`src/rtl/overlay_host_pkg.sv`:
```
// Shared constants, derived counter widths and FSM encoding for the overlay host sequencer.
package overlay_host_pkg;

  localparam int PE_NUM      = 8;
  localparam int DATA_WIDTH  = 16;
  localparam int INST_WIDTH  = 32;
  localparam int INST_DEPTH  = 16;
  localparam int COMPUTE_LAT = 12;
  localparam int TIMEOUT     = 64;

  localparam int WORD_WIDTH  = 2 * DATA_WIDTH;
  localparam int INST_AW     = $clog2(INST_DEPTH);
  localparam int INST_NW     = INST_AW + 1;
  localparam int PE_CW       = $clog2(PE_NUM);
  localparam int LAT_CW      = $clog2(COMPUTE_LAT);
  localparam int TO_CW       = $clog2(TIMEOUT);

  typedef enum logic [2:0] {
    ST_IDLE  = 3'd0,
    ST_INST  = 3'd1,
    ST_FEED  = 3'd2,
    ST_WAIT  = 3'd3,
    ST_LOAD  = 3'd4,
    ST_DRAIN = 3'd5
  } state_t;

  // Requests larger than the buffer replay the whole buffer once.
  function automatic logic [INST_NW-1:0] clamp_inst_num(input logic [INST_NW-1:0] n);
    return (n > INST_NW'(INST_DEPTH)) ? INST_NW'(INST_DEPTH) : n;
  endfunction

endpackage

```
`src/rtl/ovl_result_fifo.sv`:
```
// Synchronous first-word-fall-through FIFO holding array results until the host drains them.
module ovl_result_fifo #(
  parameter int DEPTH = 8,
  parameter int WIDTH = 32
) (
  input  logic             clk,
  input  logic             rst,
  input  logic             push,
  input  logic [WIDTH-1:0] push_data,
  input  logic             pop,
  output logic [WIDTH-1:0] pop_data,
  output logic             empty
);

  localparam int AW = (DEPTH > 1) ? $clog2(DEPTH) : 1;
  localparam int CW = $clog2(DEPTH + 1);

  logic [WIDTH-1:0] mem [DEPTH];
  logic [AW-1:0]    wr_ptr;
  logic [AW-1:0]    rd_ptr;
  logic [CW-1:0]    count;
  logic             full;
  logic             do_push;
  logic             do_pop;

  assign empty    = (count == '0);
  assign full     = (count == CW'(DEPTH));
  assign do_pop   = pop & ~empty;
  assign do_push  = push & (~full | do_pop);
  assign pop_data = empty ? '0 : mem[rd_ptr];

  always_ff @(posedge clk) begin
    if (do_push) begin
      mem[wr_ptr] <= push_data;
    end
  end

  always_ff @(posedge clk or negedge rst) begin
    if (!rst) begin
      wr_ptr <= '0;
      rd_ptr <= '0;
      count  <= '0;
    end else begin
      if (do_push) begin
        wr_ptr <= (wr_ptr == AW'(DEPTH - 1)) ? '0 : wr_ptr + AW'(1);
      end
      if (do_pop) begin
        rd_ptr <= (rd_ptr == AW'(DEPTH - 1)) ? '0 : rd_ptr + AW'(1);
      end
      case ({do_push, do_pop})
        2'b10:   count <= count + CW'(1);
        2'b01:   count <= count - CW'(1);
        default: count <= count;
      endcase
    end
  end

endmodule

```
`src/rtl/overlay_host_ctrl.sv`:
```
// Host sequencer for the PE-array overlay: instruction playback, batch feed, load strobe, result capture.
// Optional: define OVL_DRAIN_TIMEOUT_EN to abort a stalled DRAIN after TIMEOUT idle cycles and raise err.
module overlay_host_ctrl
  import overlay_host_pkg::*;
(
  input  logic                  clk,
  input  logic                  rst,
  input  logic                  start,
  input  logic [INST_NW-1:0]    inst_num,
  input  logic                  inst_wr_en,
  input  logic [INST_AW-1:0]    inst_wr_addr,
  input  logic [INST_WIDTH-1:0] inst_wr_data,
  input  logic                  s_data_v,
  output logic                  s_data_rdy,
  input  logic [WORD_WIDTH-1:0] s_data,
  output logic                  ov_inst_v,
  output logic [INST_WIDTH-1:0] ov_inst,
  output logic                  ov_din_v,
  output logic [WORD_WIDTH-1:0] ov_din,
  output logic                  ov_alpha_v,
  output logic                  ov_load,
  input  logic                  ov_dout_v,
  input  logic [WORD_WIDTH-1:0] ov_dout,
  output logic                  m_v,
  input  logic                  m_rdy,
  output logic [WORD_WIDTH-1:0] m_data,
  output logic                  busy,
  output logic                  done,
  output logic                  err
);

  state_t                state;
  state_t                state_next;
  logic [INST_WIDTH-1:0] inst_mem [INST_DEPTH];
  logic [INST_NW-1:0]    inst_len;
  logic [INST_AW-1:0]    inst_cnt;
  logic [PE_CW-1:0]      feed_cnt;
  logic [PE_CW-1:0]      cap_cnt;
  logic [LAT_CW-1:0]     wait_cnt;
  logic                  fifo_empty;
  logic                  start_ok;
  logic                  inst_last;
  logic                  accept;
  logic                  feed_last;
  logic                  wait_last;
  logic                  capture;
  logic                  cap_last;
  logic                  timeout_hit;

`ifdef OVL_DRAIN_TIMEOUT_EN
  logic [TO_CW-1:0]      to_cnt;
  logic                  err_q;
`endif

  assign busy = (state != ST_IDLE);
  assign m_v  = ~fifo_empty;

  // Instruction buffer keeps its contents across reset; writes land only while idle.
  always_ff @(posedge clk) begin
    if (inst_wr_en && (state == ST_IDLE)) begin
      inst_mem[inst_wr_addr] <= inst_wr_data;
    end
  end

  always_ff @(posedge clk or negedge rst) begin
    if (!rst) begin
      state <= ST_IDLE;
    end else begin
      state <= state_next;
    end
  end

  always_comb begin
    state_next  = state;
    s_data_rdy  = 1'b0;
    ov_load     = 1'b0;
    start_ok    = 1'b0;
    inst_last   = 1'b0;
    accept      = 1'b0;
    feed_last   = 1'b0;
    wait_last   = 1'b0;
    capture     = 1'b0;
    cap_last    = 1'b0;
    timeout_hit = 1'b0;
    case (state)
      ST_IDLE: begin
        // A new batch may not start until the previous results are fully drained.
        if (start && fifo_empty) begin
          start_ok   = 1'b1;
          state_next = (inst_num == '0) ? ST_FEED : ST_INST;
        end
      end
      ST_INST: begin
        inst_last = ((INST_NW'(inst_cnt) + INST_NW'(1)) == inst_len);
        if (inst_last) begin
          state_next = ST_FEED;
        end
      end
      ST_FEED: begin
        s_data_rdy = 1'b1;
        accept     = s_data_v;
        feed_last  = s_data_v && (feed_cnt == PE_CW'(PE_NUM - 1));
        if (feed_last) begin
          state_next = ST_WAIT;
        end
      end
      ST_WAIT: begin
        wait_last = (wait_cnt == LAT_CW'(COMPUTE_LAT - 1));
        if (wait_last) begin
          state_next = ST_LOAD;
        end
      end
      ST_LOAD: begin
        ov_load    = 1'b1;
        state_next = ST_DRAIN;
      end
      ST_DRAIN: begin
        capture  = ov_dout_v;
        cap_last = ov_dout_v && (cap_cnt == PE_CW'(PE_NUM - 1));
`ifdef OVL_DRAIN_TIMEOUT_EN
        timeout_hit = !ov_dout_v && (to_cnt == TO_CW'(TIMEOUT - 1));
`endif
        if (cap_last || timeout_hit) begin
          state_next = ST_IDLE;
        end
      end
      default: state_next = ST_IDLE;
    endcase
  end

  // Registered array-side outputs and the per-phase counters.
  always_ff @(posedge clk or negedge rst) begin
    if (!rst) begin
      inst_len   <= '0;
      inst_cnt   <= '0;
      feed_cnt   <= '0;
      wait_cnt   <= '0;
      cap_cnt    <= '0;
      ov_inst_v  <= 1'b0;
      ov_inst    <= '0;
      ov_din_v   <= 1'b0;
      ov_din     <= '0;
      ov_alpha_v <= 1'b0;
      done       <= 1'b0;
    end else begin
      ov_inst_v  <= 1'b0;
      ov_din_v   <= 1'b0;
      ov_alpha_v <= 1'b0;
      done       <= cap_last | timeout_hit;
      if (start_ok) begin
        inst_len <= clamp_inst_num(inst_num);
        inst_cnt <= '0;
      end
      if (state == ST_INST) begin
        ov_inst_v <= 1'b1;
        ov_inst   <= inst_mem[inst_cnt];
        inst_cnt  <= inst_last ? '0 : inst_cnt + INST_AW'(1);
      end
      if (accept) begin
        ov_din_v   <= 1'b1;
        ov_din     <= s_data;
        ov_alpha_v <= (feed_cnt == '0);
        feed_cnt   <= feed_last ? '0 : feed_cnt + PE_CW'(1);
      end
      if (state == ST_WAIT) begin
        wait_cnt <= wait_last ? '0 : wait_cnt + LAT_CW'(1);
      end
      if (cap_last || timeout_hit) begin
        cap_cnt <= '0;
      end else if (capture) begin
        cap_cnt <= cap_cnt + PE_CW'(1);
      end
    end
  end

`ifdef OVL_DRAIN_TIMEOUT_EN
  // Idle-cycle counter restarts on every captured word; err stays set until reset.
  always_ff @(posedge clk or negedge rst) begin
    if (!rst) begin
      to_cnt <= '0;
      err_q  <= 1'b0;
    end else begin
      if ((state != ST_DRAIN) || capture || timeout_hit) begin
        to_cnt <= '0;
      end else begin
        to_cnt <= to_cnt + TO_CW'(1);
      end
      if (timeout_hit) begin
        err_q <= 1'b1;
      end
    end
  end
  assign err = err_q;
`else
  assign err = 1'b0;
`endif

  ovl_result_fifo #(
    .DEPTH (PE_NUM),
    .WIDTH (WORD_WIDTH)
  ) u_result_fifo (
    .clk       (clk),
    .rst       (rst),
    .push      (capture),
    .push_data (ov_dout),
    .pop       (m_rdy),
    .pop_data  (m_data),
    .empty     (fifo_empty)
  );

endmodule

```
`config.mk`:
```
export PLATFORM = ihp-sg13g2
export DESIGN_NAME = overlay_host_ctrl
export DESIGN_NICKNAME = d
export VERILOG_FILES = /design/src/rtl/overlay_host_pkg.sv /design/src/rtl/ovl_result_fifo.sv /design/src/rtl/overlay_host_ctrl.sv
export SDC_FILE = /design/constraint.sdc
export NUM_CORES = 1
export LEC_CHECK = 0
export BUFFER_PORTS_ARGS = -buffer_cell sg13g2_buf_2
export CAP_MARGIN = 20
export CORE_MARGIN = 25
export CORE_UTILIZATION = 35
export CTS_BUF_LIST = sg13g2_buf_16
export CTS_CLUSTER_SIZE = 7
export DETAILED_ROUTE_END_ITERATION = 8
export PLACE_DENSITY = 0.62
export SETUP_SLACK_MARGIN = 0.4
export SLEW_MARGIN = 40
export SYNTH_ARGS = -nofsm -noshare
export SYNTH_HDL_FRONTEND = slang
export SYNTH_SLANG_ARGS = --single-unit
```
`constraint.sdc`:
```
create_clock -name clk -period 1.8 [get_ports clk]
set_input_delay 0.09 -clock clk [delete_from_list [all_inputs] [get_ports clk]]
set_output_delay 0.09 -clock clk [all_outputs]
set_load 0.1 [all_outputs]
```
==> results by group, run 1 <==
Global routing
  – Overall fraction of global-route tracks in use: 6.860%
  – Initial antenna violation count: 1
  – Wire length of the first global-routing pass: 204100 um
  – Largest net degree at the start of global routing: 17
  – Via count of the first global-routing pass: 26205
  – Total grt overflow: 0

Placed design
  – Final HPWL from detailed placement: 99290 um
  – Setup Slack @ Placement: 0.06684 ns
  – Placed cell count: 3666
  – GPL Wtd Cong: 0.4893
  – IO buf count: 215

Detailed routing
  – WL per Instance: 33.79 um
  – Initial drt markers: 798
  – Remaining antenna violation count: 0
  – Total Routed Length: 139900 um
  – Post-route DRC: 0
  – Wire length on Metal3: 62990 um
  – Total number of vias: 23512
  – Uppermost signal routing layer after detailed routing: Metal5
  – Metal2 routed wirelength after detailed routing: 76300 um
  – Average via count per standard cell: 5.679
  – Amount of wire on Metal4 after detailed routing: 556 um
  – Number of detailed-routing iterations run before antenna repair: 4

Floorplan
  – Width of the die: 504.8 um
  – Die footprint: 254900 sq um
  – Std-Cell Core Area: 204300 sq um
  – I/O Pins: 217
  – Taps Inserted: 0
  – Die Span Y: 504.8 um
  – Starting density of the core: 35.45%
  – Site Rows: 119

Setup path
  – Timing startpoint of the critical path: state[0]
  – Most Frequent Cell on Critical Path: sg13g2_buf_2
  – Worst R2R End: inst_mem[6][31]
  – Maximum net fanout on the critical path: 7
  – Series of cell instances along the critical path: nor2_2 > nand4_1 > buf_2 > nand2b_2 > buf_2 > nor2_2 > buf_8 > buf_16 > buf_2 > buf_16 > mux2_1
  – RR Startpoint: state[0]
  – Worst reg2reg setup slack: 0.20 ns
  – Max stage delay on crit path: 0.25 ns
  – WP data required: 2.09 ns
  – Count of cells along the worst register-to-register path: 11
  – Arrival @ worst endpoint: 1.89 ns
  – Crit. End Element: flip-flop
  – Type of element launching the critical path: flip-flop
  – Crit-path slowest cell: sg13g2_nand4_1
  – Critical path class: flip-flop to flip-flop

Clock tree
  – CTS tree: done
  – Root buffer cell: sg13g2_buf_16
  – Worst-case clock buffer depth: 4
  – Count of clock tree sinks: 868
  – Clock slew at the register clock pins of the worst setup and hold paths: 0.02 ns
  – TritonCTS buffer count: 173
  – Clock latency reported for the late side of the worst-skew pair: 0.41 ns
  – Deepest level of the CTS H-tree: 5

Run status
  – Violated checks: max-fanout violations
  – Run status: finished with violations

Synth
  – Total of flip-flops plus latches after synthesis: 868
  – Yosys top cell by area: sg13g2_dfrbpq_1
  – Synth Cell Area: 72410 sq um
  – Warnings, synthesis: 1
  – Synth unique cells: 36
  – Largest family of logic cells by synthesized area: multiplexers
  – Area fraction in compound gates after synthesis: 1.692%
  – Sequential element share of the synthesized area: 58.73%
  – XOR/XNOR share of the synthesized area: 0.3408%
  – Multiplexer share of the synthesized area: 31.88%
  – Simple-gate share of the synthesized area: 2.351%
  – Prevailing post-synth register cell: sg13g2_dfrbpq_1
  – Top cells by area in the synthesized netlist: sg13g2_dfrbpq_1 59%, sg13g2_mux2_1 22%, sg13g2_mux4_1 10%, sg13g2_buf_1 1.6%, sg13g2_buf_2 0.86%
  – Number of instances in the synthesized netlist: 2612
  – Average cell area after synthesis: 27.72 sq um
  – Share of the synthesized area in the top cell type: 58.73%

Finish
  – Fin nets: 4247
  – Ant diodes: 0
  – Area overhead of the layout relative to synthesis: 36.40%
  – Final cell count without fillers: 4140
  – Filler instances: 10617
  – Commonest non-fill, non-tap cells in the layout: 869 x sg13g2_mux2_1, 856 x sg13g2_dfrbpq_1, 768 x sg13g2_tiehi, 320 x sg13g2_buf_16, 243 x sg13g2_buf_2
  – Most common cell after layout, fill and taps aside: sg13g2_mux2_1
  – Proportion of layout cells with a drive suffix above 1: 19.98%
  – Core Util, Final: 48.35%

Timing
  – Worst max-slew margin expressed relative to the limit: 88.46%
  – Worst setup margin: 0.1991 ns
  – Setup-failing EPs final: 0
  – Slew Limit Fails: 0
  – Largest clock skew in the final design: 0.01875 ns
  – Maximum frequency from static timing analysis: 624.6 MHz
  – Final Hold Vio Count: 0
  – Post-Route Setup TNS: 0 ns
  – Portion of the clock cycle consumed by the worst path in the final layout: 88.94%
  – Worst-margin pin slew: 0.2893 ns
  – Hold Worst Slack: 0.1129 ns
  – RSZ-0062 raised after global routing: true
  – Max-fanout violation count: 1
  – Final critical-path required period: 1.601 ns

Worst hold path
  – Startpoint of the worst hold path: inst_wr_data[29]
  – Cell count of the worst hold path: 3
  – Worst hold path type: input pin to flip-flop
  – Hold endpoint: inst_mem[7][29]

Run
  – Number of max-capacitance violations reported: 0

Power
  – Leakage dissipation: 7586 nW
  – Total power density per cell area: 824.2 nW/um^2
  – Max VDD drop: 16.99 mV
## worst max-delay path: cells and delay by family, from the launching register on
kind                   cells  cell delay (ns)
multiplexers               1             0.16
AND/OR/NAND/NOR            4             0.53
buffers and inverters      6             0.61
flip-flops                 1             0.20
## layout make-up
| cell class | instances | area (sq um) | share of cell area, % |
|---|---|---|---|
| repair buffers | 884 | 15710 | 15.90 |
| clock buffers | 177 | 8029 | 8.129 |
| tie cells | 769 | 5581 | 5.651 |
| clock inverters | 3 | 16.33 | 0.01653 |
| multi-input cells | 1396 | 26630 | 26.97 |
| inverters | 43 | 254.0 | 0.2572 |
| flip-flops and latches | 868 | 42540 | 43.08 |
## worst max-delay path by stage
| stage | endpoint |
|---|---|
| 2_1_floorplan | u_result_fifo.mem[0][10] |
| 3_5_place_dp | inst_mem[12][28] |
| 3_3_place_gp | inst_mem[12][22] |
| 6_report | inst_mem[6][31] |
| 5_1_grt | inst_mem[6][28] |
| 4_1_cts | m_data[27] |
## what timing repair did
item                       CTS  global route
gates resized for setup    320           273
setup endpoints to repair  808           778
hold buffers               110             0
hold endpoints to repair   493             0
setup buffers               76           108
pin swaps                   44            50
## report_power, final
part,internal [mW],total (mW),switching (mW)
Combinational,12.3,21.1,8.75
Clock,14.3,20.8,6.54
Sequential,36.8,39.5,2.72
## synthesized netlist by cell type, types with 14 or more instances
master / n
sg13g2_buf_1: 164
sg13g2_mux2_1: 869
sg13g2_o21ai_1: 43
sg13g2_nor2_1: 25
sg13g2_nand2b_1: 52
sg13g2_nand2_1: 51
sg13g2_dfrbpq_1: 868
sg13g2_buf_2: 69
sg13g2_buf_4: 41
sg13g2_xnor2_1: 14
sg13g2_buf_8: 16
sg13g2_inv_1: 43
sg13g2_mux4_1: 192
sg13g2_a21oi_1: 40
sg13g2_nand3_1: 14
sg13g2_a22oi_1: 34
## metrics by stage
stage	instance area, sq um	power, mW
CTS	94930	81.12
global placement	81550	58.80
detailed placement	81550	59.03
finish	98760	81.40
floorplan	78160	53.92
global route	98760	84.23
## sequential cells by signal, summed over array words and instances, names as in the netlist
register,cells
u_result_fifo.mem,256
cap_cnt,3
u_result_fifo.wr_ptr,3
wait_cnt,4
inst_len,5
u_result_fifo.rd_ptr,3
ov_inst,32
u_result_fifo.count,4
feed_cnt,3
done,1
ov_din_v,1
state,3
inst_cnt,4
ov_alpha_v,1
inst_mem,512
ov_din,32
ov_inst_v,1
## cell families (layout without fill, tap and decap cells)
logic type / Yosys count / count (layout)
muxes: 1061 / 1061
DFF: 868 / 868
buffers and inverters: 346 / 1107
and+or+nand+nor: 193 / 193
AOI/OAI and AO/OA: 125 / 125
xor gates and xnor gates: 17 / 17
other: 2 / 769
## routing by layer
layer / vias to the layer above / global-route usage [%]
Metal5: - / 0
Metal4: 4 / 0.01286
Metal3: 113 / 11.57
Metal2: 10718 / 16.27
Metal1: 12677 / -
No activity file was read; power rests on OpenSTA's default activity.
==> inputs of run 2 (changes only) <==
--- a/config.mk
+++ b/config.mk
@@ -13,6 +13,7 @@
 export CTS_CLUSTER_SIZE = 7
 export DETAILED_ROUTE_END_ITERATION = 8
 export PLACE_DENSITY = 0.62
+export RECOVER_POWER = 100
 export SETUP_SLACK_MARGIN = 0.4
 export SLEW_MARGIN = 40
 export SYNTH_ARGS = -nofsm -noshare
==> results by group, run 2 (synthesis results as in run 1) <==
Run status
  – Run status: finished with violations
  – Violated checks: max-fanout violations

Setup path
  – Max stage delay on crit path: 0.28 ns (+0.03 ns)
  – CP Depth: 10 (-1)
  – Critical path class: flip-flop to flip-flop
  – Cell type group with the largest total delay on the critical path: buffers and inverters
  – Crit path to: inst_mem[0][7]
  – Maximum net fanout on the critical path: 7 (unchanged)
  – Timing startpoint of the critical path: state[0]
  – Most Frequent Cell on Critical Path: sg13g2_buf_1
  – Arrival @ worst endpoint: 1.98 ns (+0.09 ns)
  – Type of element launching the critical path: flip-flop
  – Crit. End Element: flip-flop
  – WP data required: 2.09 ns (about the same)
  – Count of cells along the worst register-to-register path: 10 (-1)
  – Worst reg2reg setup slack: 0.11 ns (-0.09 ns)
  – Crit-path slowest cell: sg13g2_and4_1
  – Worst R2R End: inst_mem[0][7]
  – Number of buffers and inverters on the critical path: 5 (-1)
  – RR Startpoint: state[0]
  – Series of cell instances along the critical path: nor2_2 > buf_1 > and4_1 > buf_1 > and2_1 > buf_1 > nand2_2 > buf_8 > buf_1 > mux2_1

Timing
  – Max-fanout violation count: 1 (unchanged)
  – Final Hold Vio Count: 0 (unchanged)
  – Setup-failing EPs final: 0 (unchanged)
  – Post-Route Setup TNS: 0 ns (unchanged)
  – Worst setup margin: 0.1072 ns (-0.09184 ns)
  – Largest clock skew in the final design: 0.01949 ns (+0.0007329 ns)
  – Slew Limit Fails: 0 (unchanged)
  – Final critical-path required period: 1.693 ns (+0.09184 ns)
  – Worst max-slew margin expressed relative to the limit: 78.48% (-10 points)
  – Portion of the clock cycle consumed by the worst path in the final layout: 94.04% (+5.1 points)
  – Maximum frequency from static timing analysis: 590.7 MHz (-5.4%)
  – Worst-margin pin slew: 0.5396 ns (+0.2503 ns)
  – RSZ-0062 raised after global routing: true

Clock tree
  – CTS tree: done
  – Root buffer cell: sg13g2_buf_16
  – TritonCTS buffer count: 173 (unchanged)
  – Clock latency reported for the late side of the worst-skew pair: 0.42 ns (about the same)
  – Deepest level of the CTS H-tree: 5 (unchanged)
  – Worst-case clock buffer depth: 4 (unchanged)
  – Count of clock tree sinks: 868 (unchanged)
  – Clock slew at the register clock pins of the worst setup and hold paths: 0.02 ns (about the same)

Power
  – Max VDD drop: 19.73 mV (+16%)
  – Total power density per cell area: 826.5 nW/um^2 (+0.28%)
  – Switching power: 17.98 mW (-0.18%)
  – Leakage dissipation: 7596 nW (+0.12%)
  – Comb power frac: 25.7% (-0.2 points)
  – Net Sw Frac: 22.15% (+0.028 points)
  – Clock power frac: 25.7% (about the same)
  – Proportion of power drawn by flip-flops and latches: 48.6% (about the same)
  – Internal power contribution: 63.17 mW (-0.34%)

Detailed routing
  – Total number of vias: 23492 (-0.085%)
  – Wire length on Metal3: 63060 um (+0.12%)
  – Average via count per standard cell: 5.672 (-0.13%)
  – Initial drt markers: 785 (-1.6%)
  – Uppermost signal routing layer after detailed routing: Metal5
  – Metal2 routed wirelength after detailed routing: 76140 um (-0.21%)
  – WL per Instance: 33.76 um (about the same)
  – Post-route DRC: 0 (unchanged)
  – Remaining antenna violation count: 0 (unchanged)
  – Total Routed Length: 139800 um (about the same)
  – Amount of wire on Metal4 after detailed routing: 601 um (+8.1%)
  – Number of detailed-routing iterations run before antenna repair: 5 (+1)

Finish
  – Commonest non-fill, non-tap cells in the layout: 869 x sg13g2_mux2_1, 858 x sg13g2_dfrbpq_1, 768 x sg13g2_tiehi, 317 x sg13g2_buf_1, 315 x sg13g2_buf_16
  – Biggest registers after layout: inst_mem x512, u_result_fifo.mem x256
  – Most common cell after layout, fill and taps aside: sg13g2_mux2_1
  – Proportion of layout cells with a drive suffix above 1: 17.44% (-2.5 points)
  – Area occupied by multi-input gates: 26600 sq um (-0.14%)
  – Max FFs per register: 512 (unchanged)
  – Area overhead of the layout relative to synthesis: 35.61%
  – Core Util, Final: 48.07% (-0.28 points)
  – Area taken by flip-flops and latches: 42540 sq um (about the same)
  – Filler instances: 10696 (+0.74%)
  – Fin nets: 4247 (unchanged)
  – Top reg by flops: inst_mem

Global routing
  – Wire length of the first global-routing pass: 204100 um (unchanged)
  – Via count of the first global-routing pass: 26205 (unchanged)
  – Total grt overflow: 0 (unchanged)
  – Overall fraction of global-route tracks in use: 6.860% (unchanged)
  – Largest net degree at the start of global routing: 17 (unchanged)
  – Initial antenna violation count: 1 (unchanged)

Floorplan
  – Taps Inserted: 0 (unchanged)
  – I/O Pins: 217 (unchanged)
  – Starting density of the core: 35.45% (unchanged)
  – Die footprint: 254900 sq um (unchanged)
  – Site Rows: 119 (unchanged)
  – Die Span Y: 504.8 um (unchanged)
  – Std-Cell Core Area: 204300 sq um (unchanged)
  – Width of the die: 504.8 um (unchanged)

Placed design
  – IO buf count: 215 (unchanged)
  – Setup Slack @ Placement: 0.06684 ns (unchanged)
  – Final HPWL from detailed placement: 99290 um (unchanged)
  – GPL Wtd Cong: 0.4893 (unchanged)

Worst hold path
  – Worst hold path type: input pin to flip-flop

Run
  – Number of max-capacitance violations reported: 0 (unchanged)
-- run 2: changes by cell type in the layout (fill, tap and decap cells not counted), moves of 2 or more --
cell / previous run / this run
sg13g2_buf_2: 243 / 171
sg13g2_buf_4: 32 / 26
sg13g2_buf_1: 223 / 317
sg13g2_nand2_2: 24 / 22
sg13g2_and2_1: 6 / 8
sg13g2_nand2_1: 27 / 29
sg13g2_nor2_1: 15 / 17
sg13g2_and2_2: 3 / 1
sg13g2_nor2_2: 11 / 9
sg13g2_buf_8: 133 / 122
sg13g2_antennanp: 0 / 2
sg13g2_dfrbpq_2: 12 / 10
sg13g2_dfrbpq_1: 856 / 858
sg13g2_buf_16: 320 / 315
-- run 2: worst register-to-register path: stages, from the launching register on --
cell and delay, ns:
sg13g2_dfrbpq_1 0.21, sg13g2_nor2_2 0.09, sg13g2_buf_1 0.08, sg13g2_and4_1 0.28
sg13g2_buf_1 0.12, sg13g2_and2_1 0.10, sg13g2_buf_1 0.09, sg13g2_nand2_2 0.07
sg13g2_buf_8 0.11, sg13g2_buf_1 0.23, sg13g2_mux2_1 0.19
-- run 2: through the flow --
stage          power, mW  hold slack [ns]  area [sq um]  cells
2_1_floorplan      53.92           0.1870         78160   3379
3_3_place_gp       58.80           0.2761         81550   3666
3_5_place_dp       59.03           0.2785         81550   3666
4_1_cts            81.12          0.03063         94930   4032
5_1_grt            84.00          0.04580         98180   4140
6_report           81.16           0.1118         98190   4142
-- run 2: area by class of cell --
| cell class | count | share of cell area, % |
|---|---|---|
| Tie cell | 769 | 5.684 |
| Multi-Input combinational cell | 1396 | 27.09 |
| Timing Repair Buffer | 884 | 15.44 |
| Clock inverter | 3 | 0.01663 |
| Antenna cell | 2 | 0.01109 |
| Clock buffer | 177 | 8.177 |
| Sequential cell | 868 | 43.32 |
| Inverter | 43 | 0.2587 |
-- run 2: how the worst min path moves through the flow --
stage,start,endpoint,depth (start not counted)
floorplan,rst,cap_cnt[0],0
CTS,inst_wr_data[29],inst_mem[7][29],3
detailed placement,cap_cnt[2],cap_cnt[2],1
global route,inst_wr_addr[1],inst_mem[12][10],5
finish,inst_wr_data[29],inst_mem[7][29],3
global placement,cap_cnt[2],cap_cnt[2],1
-- run 2: per-layer routing --
metal,track usage [%],vias up
Metal1,-,12671
Metal2,16.27,10700
Metal3,11.57,117
Metal4,0.01286,4
Metal5,0,-
-- run 2: repair_timing --
item                                    CTS  global route
gates resized for setup                 320           273
hold buffers                            110             0
endpoints found under the hold margin   493             0
setup buffers                            76           108
endpoints found under the setup margin  808           778
pin swaps                                44            50
-- run 2: power groups by stage --
stage                     Sequential [mW]  Clock (mW)  Combinational, mW
after floorplan                      40.3           0               13.6
after global placement               39.6           0               19.2
after detailed placement             39.7           0               19.3
after CTS                            39.5        21.0               20.6
after global routing                 40.1        21.8               22.1
final                                39.5        20.8               20.8
==> inputs of run 3 (changes only) <==
--- a/config.mk
+++ b/config.mk
@@ -6,7 +6,7 @@
 export NUM_CORES = 1
 export LEC_CHECK = 0
 export BUFFER_PORTS_ARGS = -buffer_cell sg13g2_buf_2
-export CAP_MARGIN = 20
+export CAP_MARGIN = 40
 export CORE_MARGIN = 25
 export CORE_UTILIZATION = 35
 export CTS_BUF_LIST = sg13g2_buf_16
==> constraint.sdc (replaced) <==
create_clock -name clk -period 2 [get_ports clk]
set_input_delay 0.1 -clock clk [delete_from_list [all_inputs] [get_ports clk]]
set_output_delay 0.1 -clock clk [all_outputs]
set_load 0.1 [all_outputs]
==> results by group, run 3 (synthesis results as in run 1) <==
Run status
  – Run status: finished with violations
  – Violated checks: max-fanout violations

Timing
  – Worst-margin pin slew: 0.4881 ns (-0.05148 ns)
  – Setup-failing EPs final: 0 (unchanged)
  – Worst max-slew margin expressed relative to the limit: 80.53% (+2.1 points)
  – Slew Limit Fails: 0 (unchanged)
  – Max-fanout violation count: 1 (unchanged)
  – Largest clock skew in the final design: 0.01474 ns (-0.004744 ns)
  – Post-Route Setup TNS: 0 ns (unchanged)
  – Final Hold Vio Count: 0 (unchanged)
  – Portion of the clock cycle consumed by the worst path in the final layout: 87.88% (-6.2 points)
  – Hold Worst Slack: 0.08781 ns (-0.02396 ns)
  – Maximum frequency from static timing analysis: 568.9 MHz (-3.7%)
  – RSZ-0062 raised after global routing: true
  – Final critical-path required period: 1.758 ns (+0.06487 ns)

Floorplan
  – Die Span Y: 504.8 um (unchanged)
  – Starting density of the core: 35.45% (unchanged)
  – Taps Inserted: 0 (unchanged)
  – Std-Cell Core Area: 204300 sq um (unchanged)
  – Die footprint: 254900 sq um (unchanged)
  – I/O Pins: 217 (unchanged)
  – Width of the die: 504.8 um (unchanged)
  – Site Rows: 119 (unchanged)

Clock tree
  – TritonCTS buffer count: 173 (unchanged)
  – Worst-case clock buffer depth: 4 (unchanged)
  – Clock slew at the register clock pins of the worst setup and hold paths: 0.02 ns (about the same)
  – Count of clock tree sinks: 868 (unchanged)
  – Clock latency reported for the late side of the worst-skew pair: 0.41 ns (about the same)
  – CTS tree: done
  – Root buffer cell: sg13g2_buf_16
  – Deepest level of the CTS H-tree: 5 (unchanged)

Setup path
  – WP data required: 2.29 ns (+0.20 ns)
  – Most Frequent Cell on Critical Path: sg13g2_buf_1
  – Max stage delay on crit path: 0.33 ns (+0.05 ns)
  – Crit-path slowest cell: sg13g2_nor3_1
  – Maximum net fanout on the critical path: 7 (unchanged)
  – Critical path class: flip-flop to flip-flop
  – Arrival @ worst endpoint: 2.05 ns (+0.07 ns)
  – Crit. End Element: flip-flop
  – Series of cell instances along the critical path: nand3b_1 > or2_1 > nor3_1 > nand3_1 > buf_1 > buf_4 > buf_1 > mux2_1
  – Type of element launching the critical path: flip-flop

Global routing
  – Via count of the first global-routing pass: 25966 (-0.91%)
  – Initial antenna violation count: 0 (-1)
  – Overall fraction of global-route tracks in use: 6.861% (about the same)
  – Wire length of the first global-routing pass: 203100 um (-0.50%)
  – Largest net degree at the start of global routing: 17 (unchanged)
  – Total grt overflow: 0 (unchanged)

Finish
  – Final cell count without fillers: 3988 (-3.7%)
  – Area occupied by multi-input gates: 26430 sq um (-0.62%)
  – Fin nets: 4097 (-3.5%)
  – Top reg by flops: inst_mem
  – Biggest registers after layout: inst_mem x512, u_result_fifo.mem x256
  – Proportion of layout cells with a drive suffix above 1: 12.19% (-5.2 points)
  – Commonest non-fill, non-tap cells in the layout: 869 x sg13g2_mux2_1, 862 x sg13g2_dfrbpq_1, 768 x sg13g2_tiehi, 363 x sg13g2_buf_1, 196 x sg13g2_buf_16
  – Filler instances: 11333 (+6.0%)
  – Most common cell after layout, fill and taps aside: sg13g2_mux2_1
  – Area taken by flip-flops and latches: 42530 sq um (about the same)
  – Area overhead of the layout relative to synthesis: 25.89%
  – Max FFs per register: 512 (unchanged)

Worst hold path
  – Worst hold path type: input pin to flip-flop

Power
  – Proportion of power drawn by flip-flops and latches: 49.3% (+0.7 points)
  – Clock power frac: 25.9% (+0.2 points)
  – Comb power frac: 24.8% (-0.9 points)
  – Total power density per cell area: 790.3 nW/um^2 (-4.4%)
  – Max VDD drop: 15.86 mV (-20%)
  – Power consumption: 72.03 mW (-11%)
  – Leakage dissipation: 7798 nW (+2.7%)
  – Internal power contribution: 56.13 mW (-11%)
  – Net Sw Frac: 22.06% (-0.088 points)
  – Switching power: 15.89 mW (-12%)

Detailed routing
  – WL per Instance: 34.51 um (+2.2%)
  – Average via count per standard cell: 5.760 (+1.6%)
  – Total Routed Length: 137600 um (-1.6%)
  – Remaining antenna violation count: 0 (unchanged)
  – Number of detailed-routing iterations run before antenna repair: 4 (-1)
  – Post-route DRC: 0 (unchanged)
  – Initial drt markers: 753 (-4.1%)
  – Total number of vias: 22971 (-2.2%)

Placed design
  – IO buf count: 215 (unchanged)
  – Placed cell count: 3656 (-0.27%)
  – GPL Wtd Cong: 0.4903 (+0.20%)
  – Final HPWL from detailed placement: 99790 um (+0.51%)

Run
  – Number of max-capacitance violations reported: 0 (unchanged)
-- run 3: changes by cell type in the layout (fill, tap and decap cells not counted), sizes merged --
cell	previous run	this run
buf	951	804
dlygate4sd3	110	107
inv	46	43
antennanp	2	1
-- run 3: area by class of cell --
class	count	share of cell area, %
antenna	1	0.005971
sequential	868	46.66
tie	769	6.123
clock buffer	177	8.808
multi-input combinational	1396	29.00
timing repair buffer	734	9.142
inverter	43	0.2647
-- run 3: final timing paths --
kind / from / depth (start not counted) / slack, ns / endpoint
worst min register to register: cap_cnt[2] / 1 / 0.28 / cap_cnt[2]
worst max-delay path: state[2] / 8 / 0.24 / u_result_fifo.mem[1][9]
worst min-delay path: start / 5 / 0.09 / state[1]
min in group asynchronous: rst / 1 / 0.30 / ov_inst[8]
worst max register to register: state[2] / 8 / 0.24 / u_result_fifo.mem[1][9]
max in group asynchronous: rst / 3 / 1.05 / ov_inst[24]
-- run 3: timing repair --
| action | in CTS | in global routing |
|---|---|---|
| hold endpoints to repair | 459 | 0 |
| endpoints found under the setup margin | 451 | 527 |
| resized for setup | 87 | 126 |
| hold buffers | 107 | 0 |
| setup buffers | 17 | 30 |
| pin swaps | 8 | 16 |
-- run 3: metrics by stage --
stage / utilization [%] / worst slack (ns) / area [sq um]
floorplan: - / 0.5348 / 78150
global placement: 39.45 / 0.07730 / 80580
detailed placement: 39.45 / 0.1044 / 80580
CTS: 44.52 / 0.3326 / 90930
global route: 44.62 / 0.1631 / 91150
finish: 44.63 / 0.2424 / 91150
-- run 3: per-layer routing --
layer / wire length (um) / GRT usage [%]
Metal2: 72200 / 15.89
Metal3: 64400 / 11.86
Metal4: 1034 / 0.03053
Metal5: 0 / 0
-- run 3: critical path, delay by kind of cell, from the launching register on --
family / cells / cell delay [ns]
buffers and inverters: 3 / 0.46
flip-flops: 1 / 0.24
AND/OR/NAND/NOR: 4 / 0.77
multiplexers: 1 / 0.17
-- run 3: power by group through the flow --
stage	clock network [mW]	logic, mW	registers (mW)
detailed placement	0	17.2	35.8
floorplan	0	12.3	36.3
CTS	18.9	17.8	35.6
global route	19.6	19.0	36.1
finish	18.7	17.9	35.5
global placement	0	17.1	35.7
